<file path="config.mk">
export PLATFORM = asap7
export DESIGN_NAME = apb_initiator
export DESIGN_NICKNAME = d
export VERILOG_FILES = /design/src/rtl/apb_initiator.sv
export SDC_FILE = /design/constraint.sdc
export NUM_CORES = 1
export LEC_CHECK = 0
export BUFFER_PORTS_ARGS = -buffer_cell BUFx4_ASAP7_75t_R
export CORE_MARGIN = 1.5
export CORE_UTILIZATION = 30
export CORNER = TC
export DETAILED_ROUTE_END_ITERATION = 6
export SYNTH_ARGS = -nofsm -noshare
export SYNTH_HDL_FRONTEND = slang
export SYNTH_SLANG_ARGS = --single-unit
export TNS_END_PERCENT = 5
</file>
<file path="constraint.sdc">
# times in ps, capacitances in fF
create_clock -name clk -period 300 [get_ports clk]
set_clock_uncertainty 5 [all_clocks]
set_input_delay 90 -clock clk [delete_from_list [all_inputs] [get_ports clk]]
set_output_delay 90 -clock clk [all_outputs]
set_load 0.5 [all_outputs]
</file>
<file path="src/rtl/apb_initiator.sv">
// APB requester: turns single cmd_* requests into APB SETUP/ACCESS transfers
// and reports completion, slave error or wait-state timeout on a registered rsp_* pulse.
module apb_initiator #(
  parameter int unsigned TIMEOUT = 16
) (
  input  logic        clk,
  input  logic        reset_n,
  input  logic        cmd_valid,
  output logic        cmd_ready,
  input  logic        cmd_write,
  input  logic        cmd_sel,
  input  logic [19:0] cmd_addr,
  input  logic [15:0] cmd_wdata,
  input  logic [1:0]  cmd_strb,
  output logic        rsp_valid,
  output logic [15:0] rsp_rdata,
  output logic        rsp_err,
  output logic        rsp_timeout,
  output logic [1:0]  psel,
  output logic        penable,
  output logic [19:0] paddr,
  output logic [15:0] pwdata,
  output logic        pwrite,
  output logic [1:0]  pstrb,
  input  logic [15:0] prdata,
  input  logic        pready,
  input  logic        pslverr
);

  localparam logic [1:0] IDLE   = 2'd0;
  localparam logic [1:0] SETUP  = 2'd1;
  localparam logic [1:0] ACCESS = 2'd2;

  localparam logic [7:0] WAIT_LAST = 8'(TIMEOUT - 1);

  logic [1:0] state;
  logic [7:0] wait_cnt;
  logic       sel_q;
  logic       xfer_done;
  logic       xfer_abort;

  assign cmd_ready  = (state == IDLE);
  assign penable    = (state == ACCESS);
  assign psel       = (state == IDLE) ? 2'b00 : (sel_q ? 2'b10 : 2'b01);
  assign xfer_done  = (state == ACCESS) && pready;
  assign xfer_abort = (state == ACCESS) && !pready && (wait_cnt == WAIT_LAST);

  // Address/data registers double as the APB outputs so they hold in IDLE.
  always_ff @(posedge clk or negedge reset_n) begin
    if (!reset_n) begin
      state    <= IDLE;
      wait_cnt <= 8'd0;
      sel_q    <= 1'b0;
      paddr    <= 20'd0;
      pwdata   <= 16'd0;
      pwrite   <= 1'b0;
      pstrb    <= 2'b00;
    end else begin
      case (state)
        IDLE: begin
          if (cmd_valid) begin
            sel_q  <= cmd_sel;
            paddr  <= cmd_addr;
            pwrite <= cmd_write;
            pwdata <= cmd_write ? cmd_wdata : 16'd0;
            pstrb  <= cmd_write ? cmd_strb : 2'b00;
            state  <= SETUP;
          end
        end
        SETUP: begin
          wait_cnt <= 8'd0;
          state    <= ACCESS;
        end
        ACCESS: begin
          if (xfer_done || xfer_abort) begin
            state <= IDLE;
          end else begin
            wait_cnt <= wait_cnt + 8'd1;
          end
        end
        default: state <= IDLE;
      endcase
    end
  end

  // Response fields only change on a completion or abort, so they hold between pulses.
  always_ff @(posedge clk or negedge reset_n) begin
    if (!reset_n) begin
      rsp_valid   <= 1'b0;
      rsp_rdata   <= 16'd0;
      rsp_err     <= 1'b0;
      rsp_timeout <= 1'b0;
    end else begin
      rsp_valid <= xfer_done || xfer_abort;
      if (xfer_done) begin
        rsp_rdata   <= pwrite ? 16'd0 : prdata;
        rsp_err     <= pslverr;
        rsp_timeout <= 1'b0;
      end else if (xfer_abort) begin
        rsp_rdata   <= 16'd0;
        rsp_err     <= 1'b1;
        rsp_timeout <= 1'b1;
      end
    end
  end

endmodule

</file>
* Yosys cells after proc, flatten, opt, wreduce, memory -nomap -nowiden
Index checks and enable logic that the tools add are counted.
** Word-level totals
- Bits in registers :: 69
- Bits in latches :: 0
- RAM bits :: 0
- Bits in read-only memories :: 0
- Bits of input ports :: 61
- Output and inout port bits :: 62
- Logic and storage cells :: 44
- Memories :: 0
** Operators by class
- $add $sub $neg :: 1
- Multiply operators :: 0
- Divide/modulo/power cells :: 0
- Order comparisons :: 0
- Equal/unequal tests :: 6
- Shift-type cells :: 0
- Multiplexer cells :: 15
- Bitwise gates (word level) :: 0
- Reductions and logical operators :: 11
** Operators with widths (count)
- $mux W16 :: 4
- $pmux W8 S2 :: 1
- $mux W2 :: 5
- $add A8 B1 Y8 const B :: 1
- $eq A8 B4 Y1 const B :: 1
- $mux W8 :: 1
- $pmux W2 S3 :: 1
- $reduce_and A2 Y1 :: 3
- $ne A2 B2 Y1 const B :: 2
- $reduce_bool A2 Y1 :: 2
- $logic_and A1 B1 Y1 :: 3
- $mux W1 :: 3
- $eq A2 B1 Y1 const B :: 1
- $eq A2 B2 Y1 const B :: 1
- $logic_not A2 Y1 :: 1
- $ne A2 B1 Y1 const B :: 1
- $logic_not A1 Y1 :: 1
- $logic_or A1 B1 Y1 :: 1

* Depth between registers and ports, before layout
Gate-level depths: netlist (run 1).
- Word-level depth :: 6
- Mapped depth :: 6

* Worst setup path after synthesis (run 1)
OpenSTA, ideal clock, no wires.
- Path kind :: flip-flop to flip-flop
- Start point :: reg wait_cnt[0]
- End point :: reg rsp_err
- Library setup time :: 23.5 ps
- Arrival :: 242.3 ps
- Setup slack :: 29.2 ps
- Stages on the path, launching flop included :: 7
- Buffers on the path :: 2
- Clock period less this slack :: 270.8 ps
- Cell sequence :: DFFASRHQNx1 OR4x2 OA31x2 OR2x2 BUFx6f BUFx6f AOI21x1
** Between the ends
- Longest elaborated chain between the ends :: 3
** Ends and longest elaborated chain
- start, declared :: line 37 : logic [7:0] wait_cnt;
- start signal, assigned :: line 78 : wait_cnt <= wait_cnt + 8'd1;
- $eq A8 B4 Y1 :: line 46 : assign xfer_abort = (state == ACCESS) && !pready && (wait_cnt == WAIT_LAST);
- $logic_and A1 B1 Y1 :: line 46
- $reduce_bool A2 Y1 (no source line)
- end signal, assigned :: line 97 : rsp_err <= pslverr;
- end, declared :: line 17 : output logic rsp_err,
Every way passes these cells.
A chain may end at the register's enable or synchronous reset.

* Final worst setup path (run 1)
- Start point :: reg state[1]
- End point :: out psel[1]
** Between the ends
- Longest elaborated chain between the ends :: 2
** Ends and longest elaborated chain
- start, declared :: line 36 : logic [1:0] state;
- start signal, assigned :: line 51 : state <= IDLE;
- start signal, assigned :: line 67 : state <= SETUP;
- start signal, assigned :: line 72 : state <= ACCESS;
- $logic_not A2 Y1 :: line 44 : assign psel = (state == IDLE) ? 2'b00 : (sel_q ? 2'b10 : 2'b01);
- $mux W2 :: line 44
- end, declared :: line 19 : output logic [1:0] psel,
Every way passes these cells.

==> flow_metrics.py, run 1 <==
metrics = {
    "drt": {
        "routed_wl_um": 1060,
        "drtIter0Drc": 88,
        "dr_total_vias": 3404,
        "drc_errors": 0,
        "first_pass_iters": 3,
        "ant_nets": 0,
        "via_per_inst": 5.81,
        "wl_per_cell_um": 1.80,
    },
    "grt": {
        "track_usage_pct": 5.79,
        "grt.overflow.total": 0,
        "grt_max_degree": 70,
        "grt_pass1_vias": 3370,
        "grt_pass1_wl_um": 1680,
    },
    "setup_path": {
        "slowest_delay_ps": 63,
        "r2r_start": "wait_cnt[2]",
        "path_delay_family": "flip-flops",
        "cp_max_fo": 4,
        "crit_start": "state[1]",
        "path_cells": "BUFx3 > AND2x4 > NOR2x2 > BUFx6f",
        "critical_path_buf_inv_count": 2,
        "worstPathRequired_ps": 205,
        "cp-end-kind": "output port",
        "cp.arrival_ps": 201,
        "startpoint_type": "flop",
        "path_class": "reg -> out",
        "slowest_stage": "DFFASRHQNx1",
    },
    "clocking": {
        "htreeDepth": 3,
        "clk_pin_slew_worst_paths_ps": 21,
        "clock_path_buffers": 2,
        "clk_latency_ps": 62,
        "holdBufCountCts": 0,
        "cts_tree": "built",
        "root_buffer": "BUFx4",
        "cts_buffers": 9,
        "clock-sinks": 69,
    },
    "sta": {
        "fmax_mhz": 3380,
        "min_period_over_period_pct": 98.7,
        "rsz0062_at_grt": "true",
        "final-setup-viol-count": 0,
        "slew_viol_final": 0,
        "timing.final.ws_setup_ps": 3.81,
        "min_period_ps": 296,
        "slew_headroom_pct": 48.2,
        "worst_slew_pin_slew_ps": 166,
        "hold_viol_final": 0,
    },
    "cells_and_area": {
        "multi_input_area_sq_um": 14.0,
        "drive_gt1_share_pct": 37.6,
        "antenna_cells": 0,
        "regArea_sq_um": 26.2,
        "fillers": 744,
        "layout-area-overhead-vs-synth_pct": 44.0,
        "layout.nets": 555,
    },
    "floorplan": {
        "row_count": 44,
        "core_area_sq_um": 144,
        "start_util_pct": 30.9,
        "die_h_um": 15.2,
        "dieArea_sq_um": 231,
        "ios": 123,
        "die_w_um": 15.2,
    },
    "synthesis": {
        "synth_async_sr_flop_share_pct": 100,
        "yosysTopAreaCellShare_pct": 58.7,
        "synth_cells": 299,
        "synth.area.top_cells": "DFFASRHQNx1, AO21x1, INVx1, AND2x2, AND3x1",
        "synth.distinct_cells": 27,
        "synth_area_sq_um": 44.6,
        "synth.most_common_cell": "INVx1",
        "yosys.area.top_type": "DFFASRHQNx1",
        "ys.flop_type": "DFFASRHQNx1",
        "ys_ff_latch": 69,
        "synth_warnings": 1,
        "synth_area_per_cell_sq_um": 0.149,
        "synth.top_cells.by_count": "INVx1, DFFASRHQNx1, AO21x1",
        "seq_area_frac_synth_pct": 58.7,
    },
    "run": {
        "maxCapViolCount": 0,
    },
    "pwr": {
        "pwr_density_cell_nw_per_um2": 18600,
        "p_total_w": 0.00119,
        "ir_drop_v": 0.00320,
        "p_leak_nw": 46.5,
    },
    "placement": {
        "pre_cts_ws_ps": 19.3,
        "place_hpwl_um": 778,
        "portBuffers": 122,
        "gp_congestion": 0.548,
    },
    "min_path": {
        "hold_start": "pready",
        "hold_class": "in -> reg",
    },
    "status": {
        "status": "complete, no violations",
    },
}
[worst paths after layout]
| check | slack (ps) | end | depth (start not counted) |
|---|---|---|---|
| worst max-delay path | 4 | psel[1] | 4 |
| worst min-delay path | 40 | rsp_timeout | 2 |
| worst max register to register | 27 | rsp_rdata[12] | 4 |
| worst min register to register | 54 | rsp_err | 1 |
| max in group asynchronous | 195 | paddr[10] | 1 |
| min in group asynchronous | 50 | rsp_rdata[11] | 1 |
[metrics by stage]
| step | hold WS [ps] | cell area [sq um] | instances | util, % | setup TNS (ps) |
|---|---|---|---|---|---|
| CTS | 37.3 | 64.0 | 585 | 44.3 | -0.291 |
| detailed placement | 54.4 | 61.8 | 567 | 42.8 | 0 |
| global placement | 53.9 | 61.8 | 567 | 42.8 | 0 |
| floorplan | 51.1 | 47.5 | 367 | - | 0 |
| global route | 35.2 | 64.2 | 586 | 44.5 | -13.9 |
| finish | 40.3 | 64.2 | 586 | 44.5 | 0 |
[sequential cells by signal, summed over array words and instances, names as in the netlist]
| name | flops |
|---|---|
| paddr | 20 |
| pwdata | 16 |
| rsp_rdata | 16 |
| wait_cnt | 8 |
| pstrb | 2 |
| state | 2 |
| pwrite | 1 |
| rsp_err | 1 |
| rsp_timeout | 1 |
| rsp_valid | 1 |
| sel_q | 1 |
[final cells by class]
cell class	instances	share of cell area [%]
flip-flops and latches	69	40.7
multi-input cells	140	21.9
repair buffers	130	20.7
inverters	75	5.16
tie cells	69	4.70
well taps	88	4.00
clock buffers	15	2.79
[kinds of logic after synthesis]
kind of cell | Yosys count | synth area share (%)
buf+inv | 89 | 9.98
compound gates | 71 | 17.1
flops | 69 | 58.7
simple gates | 68 | 13.8
xor+xnor | 1 | 0.360
other cells | 1 | 0.0981
[power breakdown]
| part | internal, W | switching, W | total [W] | leakage [nW] |
|---|---|---|---|---|
| Sequential | 0.000405 | 0.0000407 | 0.000446 | 11.1 |
| Combinational | 0.000329 | 0.000222 | 0.000551 | 33.1 |
| Clock | 0.000107 | 0.0000888 | 0.000196 | 2.23 |
| Total | 0.000841 | 0.000352 | 0.00119 | 46.5 |
[metal layers]
metal | vias up | wire [um] | track usage (%)
M1 | 1270 | - | -
M2 | 1848 | 407 | 11.9
M3 | 213 | 452 | 10.4
M4 | 73 | 122 | 3.25
M5 | 0 | 72 | 3.13
M6 | 0 | 0 | 0
M7 | - | 0 | 0
[cells in the final DEF (no fill, tap or decap), drive strengths merged]
cell type,n
AND2,26
BUF,145
DFFASRHQN,69
AO21,43
OA21,1
AOI21,2
OR4,2
OR3,2
NOR3,1
NOR2,6
AO22,16
AND4,4
AND3,21
INV,75
AO221,4
OR5,1
TIEHI,69
OA31,1
OAI21,1
AOI22,1
NAND2,4
OR2,1
XNOR2,1
AO32,2
[what timing repair did]
action	4_1_cts	5_1_grt
pin swaps	2	1
setup endpoints to repair	3	4
cloned	0	0
gates resized for setup	5	4
setup buffers	3	1
No activity file was read; power rests on OpenSTA's default activity.
==> run 2, diff against run 1 <==
--- a/config.mk
+++ b/config.mk
@@ -10,6 +10,7 @@
 export CORE_UTILIZATION = 30
 export CORNER = TC
 export DETAILED_ROUTE_END_ITERATION = 6
+export REMOVE_ABC_BUFFERS = 1
 export SYNTH_ARGS = -nofsm -noshare
 export SYNTH_HDL_FRONTEND = slang
 export SYNTH_SLANG_ARGS = --single-unit
==> run 2 against run 1 <==
  * Worst setup slack lost 3.1 ps
  * Critical path depth down 1
  * Routed wire length about the same
  * Sequential cell count unchanged
  * Design area decreased by 0.11%
  * Clock power rose by 12%
  * Critical endpoint unchanged
  * Sequential share of layout area is essentially flat
==> flow_metrics.py, run 2 (synthesis gave the netlist of run 1 again) <==
metrics = {
    "status": {
        "status": "complete, no violations",
    },
    "cells_and_area": {
        "antenna_cells": 0,
        "regArea_sq_um": 26.2,
        "reg_top3": "paddr x20, pwdata x16, rsp_rdata x16",
        "layout-area-overhead-vs-synth_pct": 43.9,
        "final_cell_mix": "BUFx4, INVx1, DFFASRHQNx1, TIEHIx1, AO21x1",
        "multi_input_area_sq_um": 13.9,
        "largest_reg_flops": 20,
        "layout.nets": 553,
        "fillers": 752,
        "regMostFlops": "paddr",
        "mostFrequentLayoutCell": "BUFx4",
        "drive_gt1_share_pct": 37.2,
        "fin_area_sq_um": 64.1,
    },
    "setup_path": {
        "r2r_start": "wait_cnt[2]",
        "cp-end-kind": "output port",
        "r2r-end": "rsp_rdata[15]",
        "reg2regPathDepth": 4,
        "r2r_slack_ps": 23,
        "cp.arrival_ps": 204,
        "cp_max_fo": 3,
        "path_class": "reg -> out",
        "startpoint_type": "flop",
        "worstPathRequired_ps": 205,
    },
    "clocking": {
        "holdBufCountCts": 0,
        "cts_buffers": 9,
        "htreeDepth": 3,
        "root_buffer": "BUFx4",
        "clk_pin_slew_worst_paths_ps": 22,
        "clk_latency_ps": 63,
        "clock_path_buffers": 2,
        "cts_tree": "built",
        "clock-sinks": 69,
    },
    "sta": {
        "hold_viol_final": 0,
        "final-setup-viol-count": 0,
        "slew_viol_final": 0,
        "min_period_ps": 299,
        "slew_headroom_pct": 45.2,
        "whs_ps": 39.3,
        "min_period_over_period_pct": 99.8,
        "fmax_mhz": 3340,
        "rsz0062_at_grt": "true",
        "worst_slew_pin_slew_ps": 175,
    },
    "grt": {
        "grt_pass1_vias": 3247,
        "track_usage_pct": 5.72,
        "grt_max_degree": 70,
        "grt.overflow.total": 0,
        "grt_pass1_wl_um": 1650,
    },
    "drt": {
        "first_pass_iters": 2,
        "dr_total_vias": 3385,
        "drc_errors": 0,
        "routed.top_layer": "M5",
        "via_per_inst": 5.79,
        "routed_wl_um": 1060,
        "ant_nets": 0,
        "wl_m4_um": 142,
        "wirelength_m2_um": 418,
        "wl_m3_um": 422,
        "drtIter0Drc": 92,
        "wl_per_cell_um": 1.81,
    },
    "floorplan": {
        "core_area_sq_um": 144,
        "die_w_um": 15.2,
        "start_util_pct": 30.9,
        "dieArea_sq_um": 231,
        "row_count": 44,
        "ios": 123,
        "die_h_um": 15.2,
    },
    "pwr": {
        "ir_drop_v": 0.00316,
        "p_leak_nw": 46.4,
        "pwr_density_cell_nw_per_um2": 18800,
    },
    "placement": {
        "place_hpwl_um": 763,
        "gp_congestion": 0.553,
        "placed_area_sq_um": 61.9,
        "portBuffers": 122,
    },
    "run": {
        "maxCapViolCount": 0,
    },
    "min_path": {
        "hold_start": "pready",
        "hold_class": "in -> reg",
        "min_to": "rsp_timeout",
        "holdPathStages": 2,
    },
}
run 2: layer usage:
metal	vias to the layer above	global-route usage (%)
M4	69	3.92
M2	1838	12.4
M1	1267	-
M6	0	0
M3	211	9.26
M7	-	0
M5	0	3.04
run 2: what timing repair did:
item | 4_1_cts | 5_1_grt
pin swaps | 2 | 2
setup buffers | 1 | 0
gates cloned | 0 | 0
gates resized for setup | 4 | 1
setup endpoints to repair | 3 | 3
run 2: worst max-delay path by stage:
stage	startpoint	end
final	state[0]	psel[1]
after global routing	state[1]	penable
after CTS	state[0]	psel[1]
after detailed placement	pready	rsp_rdata[15]
after global placement	pready	rsp_rdata[3]
after floorplan	state[1]	paddr[0]
run 2: cell type report:
class | instances | area share [%]
Sequential cell | 69 | 40.8
Multi-Input combinational cell | 140 | 21.7
Timing Repair Buffer | 128 | 20.4
Inverter | 75 | 5.16
Tie cell | 69 | 4.71
Tap cell | 88 | 4.00
Clock buffer | 15 | 3.09
Clock inverter | 1 | 0.114
run 2: power breakdown:
group	leakage [nW]	switching [W]	total [W]	internal, W
Combinational	32.6	0.000218	0.000539	0.000320
Sequential	11.1	0.0000406	0.000445	0.000405
Clock	2.69	0.0000946	0.000219	0.000125
run 2: stage by stage:
step | std cells | setup slack [ps] | power [W] | TNS (ps) | util [%]
4_1_cts | 585 | -2.61 | 0.00122 | -5.20 | 44.4
6_report | 585 | 0.680 | 0.00120 | 0 | 44.4
5_1_grt | 585 | -12.9 | 0.00126 | -20.3 | 44.4
2_1_floorplan | 353 | -134 | 0.000712 | -5266 | -
3_5_place_dp | 568 | 15.6 | 0.000991 | 0 | 42.9
3_3_place_gp | 568 | 22.5 | 0.000989 | 0 | 42.9
run 2: critical path, cell delays in order, from the launching register on:
cell and delay (ps):
DFFASRHQNx1 70, AND2x2 33, NOR2x1 12, BUFx4 28
==> run 3, diff against run 2 <==
==> constraint.sdc (replaced) <==
# times in ps, capacitances in fF
create_clock -name clk -period 270 [get_ports clk]
set_clock_uncertainty 5 [all_clocks]
set_input_delay 81 -clock clk [delete_from_list [all_inputs] [get_ports clk]]
set_output_delay 81 -clock clk [all_outputs]
set_load 0.5 [all_outputs]
==> run 3 against run 2 <==
  * The run now ends with setup timing unresolved
  * Sequential cell count unchanged
  * Design area up 1.9%
  * First-iteration DRC count down 33%
  * Worst setup slack worse by 17 ps
  * Sequential share of layout area down 0.76 points
  * Critical endpoint is now penable
  * Sequential power up 11%
  * Largest cell class unchanged
  * Via count down 0.62%
==> flow_metrics.py, run 3 (synthesis gave the netlist of run 1 again) <==
metrics = {
    "sta": {
        "whs_ps": 19.9,
        "min_period_over_period_pct": 106,
        "slew_headroom_pct": 69.2,
        "final-setup-viol-count": 4,
        "slew_viol_final": 0,
        "timing.final.ws_setup_ps": -16.4,
        "finalSetupTns_ps": -55.7,
        "hold_viol_final": 0,
        "worst_slew_pin_slew_ps": 98.5,
        "min_period_ps": 286,
        "rsz0062_at_grt": "true",
        "fmax_mhz": 3490,
    },
    "pwr": {
        "p_leak_nw": 48.4,
        "ir_drop_v": 0.00394,
        "pwr_density_cell_nw_per_um2": 20600,
    },
    "status": {
        "status": "finished with violations",
        "violations": "setup timing",
    },
    "drt": {
        "via_per_inst": 5.63,
        "wl_m3_um": 435,
        "wirelength_m2_um": 415,
        "drc_errors": 0,
        "wl_per_cell_um": 1.76,
        "first_pass_iters": 2,
        "dr_total_vias": 3364,
        "drtIter0Drc": 62,
        "ant_nets": 0,
        "routed_wl_um": 1050,
        "wl_m4_um": 137,
    },
    "min_path": {
        "hold_class": "in -> async",
    },
    "clocking": {
        "clock-sinks": 69,
        "cts_buffers": 9,
        "cts_tree": "built",
        "clk_latency_ps": 63,
        "htreeDepth": 3,
        "clock_path_buffers": 2,
        "root_buffer": "BUFx4",
        "holdBufCountCts": 0,
        "clk_pin_slew_worst_paths_ps": 23,
    },
    "grt": {
        "grt_max_degree": 40,
        "grt_pass1_vias": 3306,
        "track_usage_pct": 5.71,
        "grt_pass1_wl_um": 1660,
        "grt.overflow.total": 0,
    },
    "floorplan": {
        "row_count": 44,
        "die_w_um": 15.2,
        "dieArea_sq_um": 231,
        "die_h_um": 15.2,
        "start_util_pct": 30.9,
        "ios": 123,
        "core_area_sq_um": 144,
    },
    "placement": {
        "gp_congestion": 0.549,
        "place_hpwl_um": 807,
        "pre_cts_ws_ps": 12.0,
        "portBuffers": 122,
        "placed_area_sq_um": 62.7,
        "placedCellCount": 577,
    },
    "setup_path": {
        "cp.arrival_ps": 200,
        "r2r_slack_ps": 8,
        "cp_max_fo": 3,
        "worstPathRequired_ps": 184,
        "startpoint_type": "flop",
        "path_class": "reg -> out",
        "cp-end-kind": "output port",
    },
    "run": {
        "maxCapViolCount": 0,
    },
    "cells_and_area": {
        "fin_area_sq_um": 65.3,
        "regMostFlops": "paddr",
        "mostFrequentLayoutCell": "BUFx4",
        "layout.nets": 566,
        "stdcell_count": 598,
        "antenna_cells": 0,
        "reg_top3": "paddr x20, pwdata x16, rsp_rdata x16",
        "final_cell_mix": "BUFx4, INVx1, DFFASRHQNx1, TIEHIx1, AO21x1",
        "layout-area-overhead-vs-synth_pct": 46.6,
        "drive_gt1_share_pct": 39.0,
        "largest_reg_flops": 20,
    },
}
## run 3: changes by cell type in the layout (fill, tap and decap cells not counted), sizes merged
cell  change
BUF      +10
INV       +3
## run 3: worst paths after layout
kind	startpoint	to	depth (start not counted)
setup / recovery	state[0]	penable	3
hold / removal	reset_n	rsp_rdata[14]	1
setup reg to reg	state[1]	paddr[7]	6
hold reg to reg	rsp_err	rsp_err	1
max in group asynchronous	reset_n	rsp_rdata[2]	2
min in group clk	prdata[14]	rsp_rdata[14]	2
## run 3: where the power goes
part,switching [W],total (W),internal (W)
logic,0.000252,0.000629,0.000377
clock network,0.000111,0.000223,0.000112
registers,0.0000441,0.000493,0.000449
## run 3: area by class of cell
| type | count | area [sq um] |
|---|---|---|
| clock buffer | 12 | 1.53 |
| clock inverter | 4 | 0.321 |
| fill | 758 | 79.0 |
| inverter | 75 | 3.31 |
| multi-input combinational | 140 | 14.0 |
| sequential | 69 | 26.2 |
| tap | 88 | 2.57 |
| tie | 69 | 3.02 |
| timing repair buffer | 141 | 14.4 |
## run 3: stage by stage
stage	util (%)	total power [W]
2_1_floorplan	-	0.000791
6_report	45.3	0.00135
3_5_place_dp	43.5	0.00111
4_1_cts	45.2	0.00135
3_3_place_gp	43.5	0.00110
5_1_grt	45.3	0.00140
## run 3: metal layers
layer / global-route usage, % / part of all wire [%] / up-vias
M5: 2.72 / 6.0 / 0
M3: 9.61 / 41 / 223
M4: 3.69 / 13 / 72
M2: 12.3 / 39 / 1776
M7: 0 / 0 / -
M1: - / - / 1293
M6: 0 / 0 / 0
## run 3: worst max-delay path: stages, from the launching register on
cell	delay, ps
DFFASRHQNx1	75
NAND2x1	30
INVx2	14
BUFx6f	18
## run 3: what timing repair did
item	in CTS	in global routing
gates cloned	0	0
setup endpoints to repair	4	7
hold endpoints to repair	0	0
gates resized for setup	6	6
setup buffers	5	0
pin swaps	1	1
